$ cat config.mk
export PLATFORM = asap7
export DESIGN_NAME = bus_arbiter
export DESIGN_NICKNAME = d
export VERILOG_FILES = /design/src/rtl/bus_arbiter.sv
export SDC_FILE = /design/constraint.sdc
export NUM_CORES = 1
export LEC_CHECK = 0
export BUFFER_PORTS_ARGS = -buffer_cell BUFx2_ASAP7_75t_R
export CAP_MARGIN = 20
export CORE_MARGIN = 1
export CORE_UTILIZATION = 31
export CORNER = BC
export CTS_BUF_LIST = BUFx8_ASAP7_75t_R
export CTS_CLUSTER_SIZE = 28
export DETAILED_ROUTE_END_ITERATION = 10
export PLACE_DENSITY = 0.95
export SYNTH_ARGS = -nofsm -noshare
export SYNTH_HDL_FRONTEND = slang
export SYNTH_SLANG_ARGS = --single-unit
$ cat constraint.sdc
# times in ps, capacitances in fF
create_clock -name clk -period 350 [get_ports clk]
set_clock_uncertainty 5 [all_clocks]
set_input_delay 105 -clock clk [delete_from_list [all_inputs] [get_ports clk]]
set_output_delay 105 -clock clk [all_outputs]
set_load 5 [all_outputs]
$ cat src/rtl/bus_arbiter.sv
// Two-master shared-bus arbiter with address decode and one-cycle read-data return.
// M0 is the park owner; an optional hold limit forces hand-over under contention.
module bus_arbiter #(
  parameter int unsigned HOLD_LIMIT = 0,
  parameter logic [2:0]  S0_BASE    = 3'b000,
  parameter logic [2:0]  S1_BASE    = 3'b001
) (
  input  logic        clk,
  input  logic        reset_n,
  input  logic        M0_req,
  input  logic        M0_wr,
  input  logic [7:0]  M0_address,
  input  logic [31:0] M0_dout,
  input  logic        M1_req,
  input  logic        M1_wr,
  input  logic [7:0]  M1_address,
  input  logic [31:0] M1_dout,
  input  logic [31:0] S0_dout,
  input  logic [31:0] S1_dout,
  output logic        M0_grant,
  output logic        M1_grant,
  output logic [7:0]  S_address,
  output logic [31:0] S_din,
  output logic        S_wr,
  output logic        S0_sel,
  output logic        S1_sel,
  output logic [31:0] M_din
);

  typedef enum logic {GRANT_M0, GRANT_M1} state_e;

  localparam logic [7:0] HoldLast = (HOLD_LIMIT == 0) ? 8'd0 : 8'(HOLD_LIMIT - 1);

  state_e      state_q, state_d;
  logic        m0Grant_q, m1Grant_q;
  logic [7:0]  holdCnt_q, holdCnt_d;
  logic [1:0]  rsel_q, rsel_d;
  logic        ownerReq, otherReq, holdExpired;

  assign ownerReq    = m1Grant_q ? M1_req : M0_req;
  assign otherReq    = m1Grant_q ? M0_req : M1_req;
  assign holdExpired = (HOLD_LIMIT != 0) && ownerReq && otherReq && (holdCnt_q == HoldLast);

  // Releasing M1 always parks on M0, even when M0 is idle.
  always_comb begin
    state_d = state_q;
    case (state_q)
      GRANT_M0: if ((!M0_req && M1_req) || holdExpired) state_d = GRANT_M1;
      GRANT_M1: if (!M1_req || holdExpired) state_d = GRANT_M0;
      default:  state_d = GRANT_M0;
    endcase

    holdCnt_d = 8'd0;
    if (state_d == state_q && otherReq && holdCnt_q != 8'hFF) begin
      holdCnt_d = holdCnt_q + 8'd1;
    end else if (state_d == state_q && otherReq) begin
      holdCnt_d = holdCnt_q;
    end
  end

  assign S_address = m1Grant_q ? M1_address : M0_address;
  assign S_din     = m1Grant_q ? M1_dout    : M0_dout;
  assign S_wr      = m1Grant_q ? M1_wr      : M0_wr;
  assign S0_sel    = ownerReq && (S_address[7:5] == S0_BASE);
  assign S1_sel    = ownerReq && (S_address[7:5] == S1_BASE);
  assign rsel_d    = {S1_sel & ~S_wr, S0_sel & ~S_wr};

  always_ff @(posedge clk) begin
    if (!reset_n) begin
      state_q   <= GRANT_M0;
      m0Grant_q <= 1'b1;
      m1Grant_q <= 1'b0;
      holdCnt_q <= 8'd0;
      rsel_q    <= 2'b00;
    end else begin
      state_q   <= state_d;
      m0Grant_q <= (state_d == GRANT_M0);
      m1Grant_q <= (state_d == GRANT_M1);
      holdCnt_q <= holdCnt_d;
      rsel_q    <= rsel_d;
    end
  end

  // Read data follows the select captured in the address cycle, not the current owner.
  always_comb begin
    M_din = 32'h0;
    case (rsel_q)
      2'b01:   M_din = S0_dout;
      2'b10:   M_din = S1_dout;
      default: M_din = 32'h0;
    endcase
  end

  assign M0_grant = m0Grant_q;
  assign M1_grant = m1Grant_q;

endmodule

# Yosys cells after proc, flatten, opt, wreduce, memory -nomap -nowiden

Cells that the tools add are included.

Bitwise logic cells: 5
Eq/ne operators: 3
Reductions and logical operators: 5
Multiplexer cells: 8

Operator list:

| operator                                             | count |
|---|---|
| case mux 32 bit (2 select lines)                     | 1 |
| 2-to-1 mux 32 bit                                    | 1 |
| 2-to-1 mux 8 bit                                     | 1 |
| 2-to-1 mux 1 bit                                     | 4 |
| equality test 3 x 1 -> 1 bit (second input constant) | 1 |
| logical AND 1 bit                                    | 3 |
| logical NOT 3 bit                                    | 1 |
| NOT 1 bit                                            | 3 |
| AND 1 bit                                            | 2 |
| equality test 2 x 1 -> 1 bit (second input constant) | 1 |
| equality test 2 bit (second input constant)          | 1 |
| case mux 1 bit (2 select lines)                      | 1 |
| logical NOT 1 bit                                    | 1 |

Bits in registers: 4
Output and inout port bits: 77
Input bits: 150

# Depth between registers and ports, before layout

Gate-level depths: netlist of the first run.

Depth after elaboration: 5
Gate-level depth with buffers: 5
Depth with buffers taken out: 4

# Worst setup path after synthesis of the first run

Ideal clock, no wire load.

Kind: input-to-output
From: input port M0_address[5]
To: output port S1_sel
Buffers on the path: 0
Stages: 4
Setup slack: 70.9 ps
Data arrival time: 169.1 ps
Path through: AND2x2 -> AOI21x1 -> INVx2 -> AND2x2

Cells in the longest elaborated chain, start to end: 3

RTL lines:

| element                      | RTL line | source |
|---|---|---|
| from (decl)                  | 12       | `input logic [7:0] M0_address,` |
| 2-to-1 mux 8 bit             | 61       | `assign S_address = m1Grant_q ? M1_address : M0_address;` |
| named net S_address[5]       | 22       | `output logic [7:0] S_address,` |
| equality test 3 x 1 -> 1 bit | 65       | `assign S1_sel = ownerReq && (S_address[7:5] == S1_BASE);` |
| logical AND 1 bit            | 65       |  |
| to (decl)                    | 26       | `output logic S1_sel,` |

The timed path passes the listed nets, and every way through them passes these cells.

# Worst setup path in the final report of the first run

From: input port M0_req
To: output port S0_sel

Cells in the longest elaborated chain, start to end: 2

RTL lines:

| element           | RTL line | source |
|---|---|---|
| from (decl)       | 10       | `input logic M0_req,` |
| 2-to-1 mux 1 bit  | 40       | `assign ownerReq = m1Grant_q ? M1_req : M0_req;` |
| logical AND 1 bit | 64       | `assign S0_sel = ownerReq && (S_address[7:5] == S0_BASE);` |
| to (decl)         | 25       | `output logic S0_sel,` |

No other way between the ends.

==> results.toml, run 1 <==
[outcome]
status = "completed"

[synth]
syn_nets = 304
syn_inst = 154
synth-seq-cells = 4
ys_seq_area_frac = 0.0750
synth_cell_types = 15
yosys_warnings = 1
syn-cell-area_um2 = 15.6
syn_area_per_cell_um2 = 0.101

[finish]
drive_above_1_share = 0.765
final_common_cell = "BUFx2"
layout.cells.non_filler = 420
final_cell_mix = "BUFx2 (226), AND2x2 (44), AO21x1 (40)"
syn_to_final_growth_pct = 112
diodes = 0
fin_nets = 522
utilization = 0.697

[sta]
drv_slew = 0
setup_slack_ps = 46.1
finalHoldViolations = 0
fmax_mhz = 3290
worstMarginPinSlew_ps = 113
holdWs_ps = 75.6
setup_viol = 0
tns_ps = 0
maxSlewHeadroom = 0.647
post-route-period-util = 0.868
rsz0062_at_grt = "no"
fin_crit_ps = 304

[grt]
first_global_vias = 2425
grt_use_total = 0.106
grt_max_degree = 44
grt_overflow = 0
grt_pass1_wl_um = 1100

[clock_network]
postCtsSetupBuffers = 0
cts_made_buffers = 3
clkTransAtPathRegs_ps = 6
cts_tree = "done"
post_cts_resized = 0
clockBufferDepth = 2
htreeDepth = 1
clk_latency_ps = 30
cts_num_sinks = 4
cts_hold_buf = 0
cts_root_buf = "BUFx8"

[power_and_ir_drop]
power.leakage_nw = 21.4
power_density_nw_per_um2 = 5720
peakVddDrop_uv = 2030

[die]
core_um2 = 47.4
die_h_um = 9.08
num_io_pins = 227
num_rows = 25
die_w_um = 9.08
start_util = 0.328
die_area_um2 = 82.5

[placed_design]
pre_cts_ws_ps = 46.5
io_buffers = 226
hpwlAfterDp_um = 692
place.gp.congestion = 0.557
dpl.cell_count = 417

[setup_path]
end_kind = "primary output"
cp.required_ps = 240
path_class = "input port to primary output"
cp-start-kind = "input port"
reg2reg_depth = 4
arrival_ps = 194
regToRegStartpoint = "state_q$_SDFF_PN0_"
cp-startpoint = "M0_req"
cp-endpoint = "S0_sel"
reg2reg_to = "rsel_q[0]$_SDFF_PN0_"
crit_fanout = 4
ff2ff_setup_slack_ps = 196

[detailed_routing]
wl_per_cell_um = 1.84
top_layer_used = "M5"
wl_m4_um = 158
routed-wl-m3_um = 290
wirelength_m2_um = 238
drt-pass1-iter-count = 4
antenna_left = 0
routed-via-count = 2462
via_per_inst = 5.86
drt-initial-drc-count = 37
drt-total-wl_um = 774
route.detailed.drc = 0

[worst_hold_path]
hold_class = "flop to flop"

[flow_run]
maxCapViolCount = 0
## cells in the mapped netlist
master     n  area (um2)
AND2x2    44        3.85
AO21x1    40        3.50
AO22x1    32        4.20
BUFx2     14        1.02
INVx1      5       0.219
DFFHQNx1   4        1.17
INVx2      3       0.175
NOR2x1     3       0.262
AND3x2     2       0.204
BUFx6f     2       0.292
AND2x4     1       0.146
AO32x1     1       0.117
AOI211x1   1       0.175
AOI21x1    1       0.117
OA211x2    1       0.117
## metrics by stage
stage                     instance area [um2]  total power [W]
after detailed placement                 32.5         0.000143
after global placement                   32.5         0.000142
after CTS                                33.0         0.000190
final                                    33.0         0.000189
after floorplan                          15.6        0.0000863
after global routing                     33.0         0.000195
## worst max-delay path, stage by stage
cell	delay (ps)
BUFx2	12
AND2x2	13
AO32x1	27
AND2x2	17
BUFx2	19
## worst min-delay path by stage
stage                                  start                    to  slack [ps]  cells past startpoint
final                     state_q$_SDFF_PN0_    state_q$_SDFF_PN0_          76                      2
after global routing      state_q$_SDFF_PN0_    state_q$_SDFF_PN0_          80                      2
after CTS                 state_q$_SDFF_PN0_    state_q$_SDFF_PN0_          76                      2
after detailed placement  state_q$_SDFF_PN0_    state_q$_SDFF_PN0_          76                      2
after global placement    state_q$_SDFF_PN0_    state_q$_SDFF_PN0_          75                      2
after floorplan           state_q$_SDFF_PN0_  rsel_q[0]$_SDFF_PN0_          68                      4
## cell type report
type | instances | area, um2
flip-flops and latches | 4 | 1.17
inverters | 8 | 0.394
clock buffers | 3 | 0.525
repair buffers | 229 | 16.8
multi-input cells | 126 | 12.7
well taps | 50 | 1.46
fillers | 270 | 14.4
## power breakdown
part	internal (W)	leakage (nW)	switching (W)	total [W]
clock	0.0000385	0.457	0.00000785	0.0000463
combinational	0.0000668	20.3	0.0000575	0.000124
sequential	0.0000180	0.624	0.000000326	0.0000184
total	0.000123	21.4	0.0000656	0.000189
## metal layers
| metal | global-route usage | up-vias |
|---|---|---|
| M1 | - | 984 |
| M2 | 0.204 | 1105 |
| M3 | 0.184 | 273 |
| M4 | 0.0765 | 100 |
| M5 | 0.0633 | 0 |
| M6 | 0 | 0 |
| M7 | 0 | - |
## cell families after synthesis
| group | Yosys count | share of synthesized area |
|---|---|---|
| DFF | 4 | 0.0750 |
| and+or+nand+nor | 50 | 0.287 |
| AOI/OAI and AO/OA | 76 | 0.529 |
| buffers and inverters | 24 | 0.110 |
## registers in the layout, summed over array words and instances, names as in the netlist
signal and flops:
M0_grant 1, rsel_q 2, state_q 1
Note: power is estimated with default switching activity, not from simulation.
==> inputs of run 2 (changes only) <==
- BUFFER_PORTS_ARGS: -buffer_cell BUFx2_ASAP7_75t_R -> unset
- CORE_AREA: unset -> 1 1 6.8 7
- CORE_MARGIN: 1 -> unset
- CORE_UTILIZATION: 31 -> unset
- DIE_AREA: unset -> 0 0 7.8 8
- DONT_BUFFER_PORTS: unset -> 1
- PLACE_DENSITY: 0.95 -> 0.73
==> run 2 against run 1 <==
  * Design area down 51%
  * Maximum frequency hardly changed
  * Flip-flop and latch count is the same
  * Die area is 24% lower
  * Routed wire length decreased by 19%
  * Core utilization down 20 points
  * First-iteration DRC count fell by 57%
  * Clock power about the same
  * Critical path type is now flop to primary output
  * Largest power group unchanged
==> results.toml, run 2 (synthesis results as in run 1) <==
[sta]
drv_slew = 0
setup_viol = 0
worstMarginPinSlew_ps = 108
finalHoldViolations = 0
post-route-period-util = 0.868
fin_crit_ps = 304
setup_slack_ps = 46.1
tns_ps = 0
rsz0062_at_grt = "no"
maxSlewHeadroom = 0.663
fmax_mhz = 3290

[clock_network]
postCtsSetupBuffers = 0
htreeDepth = 1
clk_latency_ps = 30
cts_tree = "done"
cts_num_sinks = 4
cts_made_buffers = 3
post_cts_resized = 0
clkTransAtPathRegs_ps = 6
cts_root_buf = "BUFx8"
clockBufferDepth = 2
cts_hold_buf = 0

[setup_path]
cp.required_ps = 240
crit_fanout = 43
end_kind = "primary output"
path_class = "flop to primary output"
cp-start-kind = "flop"
arrival_ps = 194
ff2ff_setup_slack_ps = 178

[finish]
largest_register = "rsel_q"
n_fill_cell = 183
register_area_um2 = 1.17
final_common_cell = "AND2x2"
fin_nets = 295
syn_to_final_growth_pct = 3.94
multi_input_area_um2 = 12.7
drive_above_1_share = 0.392
largest_reg_flops = 2
final_cell_mix = "AND2x2 (44), AO21x1 (40), AO22x1 (32)"
diodes = 0
utilization = 0.498

[die]
num_rows = 21
die_w_um = 7.80
start_util = 0.479
die_h_um = 8
core_um2 = 32.5
num_io_pins = 227
die_area_um2 = 62.4

[placed_design]
io_buffers = 0
place.gp.congestion = 0.591
pre_cts_ws_ps = 65.5
hpwlAfterDp_um = 574

[power_and_ir_drop]
power_density_nw_per_um2 = 8250
power.leakage_nw = 10.5
peakVddDrop_uv = 2690
power_w = 0.000133

[detailed_routing]
route.detailed.drc = 0
antenna_left = 0
drt-pass1-iter-count = 2
via_per_inst = 8.66
routed-via-count = 1602
drt-total-wl_um = 624
drt-initial-drc-count = 16
wl_per_cell_um = 3.37

[grt]
grt_overflow = 0
grt_use_total = 0.111
first_global_vias = 1632
grt_max_degree = 44
grt_pass1_wl_um = 880

[worst_hold_path]
hold_class = "flop to flop"

[flow_run]
maxCapViolCount = 0

[outcome]
status = "completed"
run 2: path summary, 6_finish.rpt:
path / start / to / depth (start not counted)
worst max-delay path: state_q$_SDFF_PN0_ / S1_sel / 5
worst min-delay path: state_q$_SDFF_PN0_ / state_q$_SDFF_PN0_ / 2
worst max register to register: state_q$_SDFF_PN0_ / rsel_q[1]$_SDFF_PN0_ / 5
worst min register to register: state_q$_SDFF_PN0_ / state_q$_SDFF_PN0_ / 2
run 2: area by class of cell:
type | count | area share
clock buffer | 3 | 0.0325
timing repair buffer | 2 | 0.0108
tap | 42 | 0.0757
sequential | 4 | 0.0721
multi-input combinational | 126 | 0.784
inverter | 8 | 0.0243
run 2: through the flow:
step / cells / area [um2] / hold WS [ps]
finish: 185 / 16.2 / 79.1
global route: 185 / 16.2 / 80.3
CTS: 185 / 16.2 / 78.1
detailed placement: 182 / 15.6 / 76.8
global placement: 182 / 15.6 / 76.1
floorplan: 154 / 15.6 / 67.6
run 2: power by group:
part	internal (W)	switching (W)	total, W
sequential	0.0000180	0.000000285	0.0000183
combinational	0.0000243	0.0000446	0.0000689
clock	0.0000385	0.00000769	0.0000462
total	0.0000808	0.0000525	0.000133
run 2: worst max-delay path, stage by stage, from the launching register on:
cell and delay, ps:
DFFHQNx1 39, BUFx3 35, AND2x2 28, AOI21x1 14, INVx2 17, AND2x2 26
run 2: per-layer routing:
layer  wire, um  global-route usage  vias to the layer above
M1            -                   -                      530
M2          147               0.172                      696
M3          215               0.178                      264
M4          158               0.114                      112
M5          102               0.102                        0
M6            0                   0                        0
M7            0                   0                        -
==> inputs of run 3 (changes only) <==
- CORE_AREA: 1 1 6.8 7 -> unset
- CORE_UTILIZATION: unset -> 30
- DIE_AREA: 0 0 7.8 8 -> unset
- PLACE_DENSITY: 0.73 -> 0.55
==> run 3 against run 2 <==
  * Worst hold slack improved by 1.6 ps
  * Maximum frequency is 1.5% lower
  * Setup slack worse by 4.7 ps
  * Cell count grew 7.0%
  * Via count decreased by 1.7%
  * Sequential power is 4% higher
  * Flip-flop and latch count did not move
  * Non-clock buffer count grew 3
  * Critical path type unchanged
  * Largest cell class unchanged
==> results.toml, run 3 (synthesis results as in run 1) <==
[outcome]
status = "completed"

[sta]
setup_slack_ps = 41.4
fin_crit_ps = 309
drv_slew = 0
maxSlewHeadroom = 0.678
worstMarginPinSlew_ps = 103
post-route-period-util = 0.882
setup_viol = 0
tns_ps = 0
rsz0062_at_grt = "no"
fmax_mhz = 3240
finalHoldViolations = 0

[setup_path]
arrival_ps = 199
cp-start-kind = "flop"
path_class = "flop to primary output"
end_kind = "primary output"
cp.required_ps = 240
ff2ff_setup_slack_ps = 170
crit_fanout = 18

[clock_network]
htreeDepth = 1
postCtsSetupBuffers = 0
cts_hold_buf = 0
clockBufferDepth = 2
cts_num_sinks = 4
clk_latency_ps = 30
cts_root_buf = "BUFx8"
cts_made_buffers = 3
cts_tree = "done"
post_cts_resized = 0
clkTransAtPathRegs_ps = 7

[die]
die_w_um = 9.20
die_area_um2 = 84.7
num_rows = 26
core_um2 = 50.0
num_io_pins = 227
die_h_um = 9.20
start_util = 0.311

[detailed_routing]
routed-via-count = 1574
drt-pass1-iter-count = 4
wirelength_m2_um = 158
route.detailed.drc = 0
drt-initial-drc-count = 21
antenna_left = 0
wl_per_cell_um = 3.01
routed-wl-m3_um = 209
drt-total-wl_um = 596
wl_m4_um = 145
via_per_inst = 7.95

[flow_run]
maxCapViolCount = 0

[finish]
final_cell_mix = "AND2x2 (44), AO21x1 (40), AO22x1 (32)"
drive_above_1_share = 0.404
final_common_cell = "AND2x2"
syn_to_final_growth_pct = 7.50
fin_nets = 298
final_cell_area_um2 = 16.7
largest_reg_flops = 2
largest_register = "rsel_q"
diodes = 0

[power_and_ir_drop]
power_density_nw_per_um2 = 8110
peakVddDrop_uv = 1570
power_w = 0.000136
power.leakage_nw = 10.8

[grt]
grt_overflow = 0
grt_use_total = 0.0763
grt_pass1_wl_um = 832
grt_max_degree = 33
first_global_vias = 1579

[placed_design]
pre_cts_ws_ps = 72.1
post_dp_cell_area_um2 = 16.2
hpwlAfterDp_um = 552
place.gp.congestion = 0.607
io_buffers = 0

[worst_hold_path]
hold_class = "input port to flop"
run 3: changes by cell type in the layout (fill, tap and decap cells not counted):
cell   previous run  this run
BUFx3             2         5
run 3: layer usage:
| layer | global-route usage | vias up | part of all wire |
|---|---|---|---|
| M2 | 0.117 | 687 | 0.27 |
| M5 | 0.0656 | 0 | 0.14 |
| M6 | 0 | 0 | 0 |
| M7 | 0 | - | 0 |
| M3 | 0.121 | 257 | 0.35 |
| M4 | 0.0832 | 94 | 0.24 |
| M1 | - | 536 | - |
run 3: report_power, final:
group          leakage, nW  internal, W  switching (W)
Combinational         9.72    0.0000252      0.0000442
Sequential           0.624    0.0000180     0.00000108
Clock                0.457    0.0000385     0.00000856
run 3: worst paths after layout:
kind | start | to | depth (start not counted)
max | state_q$_SDFF_PN0_ | S1_sel | 4
min | M1_address[5] | rsel_q[0]$_SDFF_PN0_ | 2
max reg2reg | state_q$_SDFF_PN0_ | rsel_q[1]$_SDFF_PN0_ | 4
min reg2reg | state_q$_SDFF_PN0_ | rsel_q[0]$_SDFF_PN0_ | 3
run 3: critical path, cell delays in order (launching register included):
cell	delay, ps
DFFHQNx1	67
BUFx3	31
AND2x2	17
AO32x1	26
AND2x2	24
run 3: stage by stage:
step,hold slack (ps),std cells,util
final,80.7,198,0.334
after global routing,81.4,198,0.334
after CTS,81.1,198,0.334
after detailed placement,88.7,195,0.324
after global placement,86.4,195,0.324
after floorplan,67.6,154,-
run 3: cell type report:
cell class                      count  area (um2)
Clock buffer                        3       0.525
Fill cell                         210        33.3
Inverter                            8       0.394
Multi-Input combinational cell    126        12.7
Sequential cell                     4        1.17
Tap cell                           52        1.52
Timing Repair Buffer                5       0.437
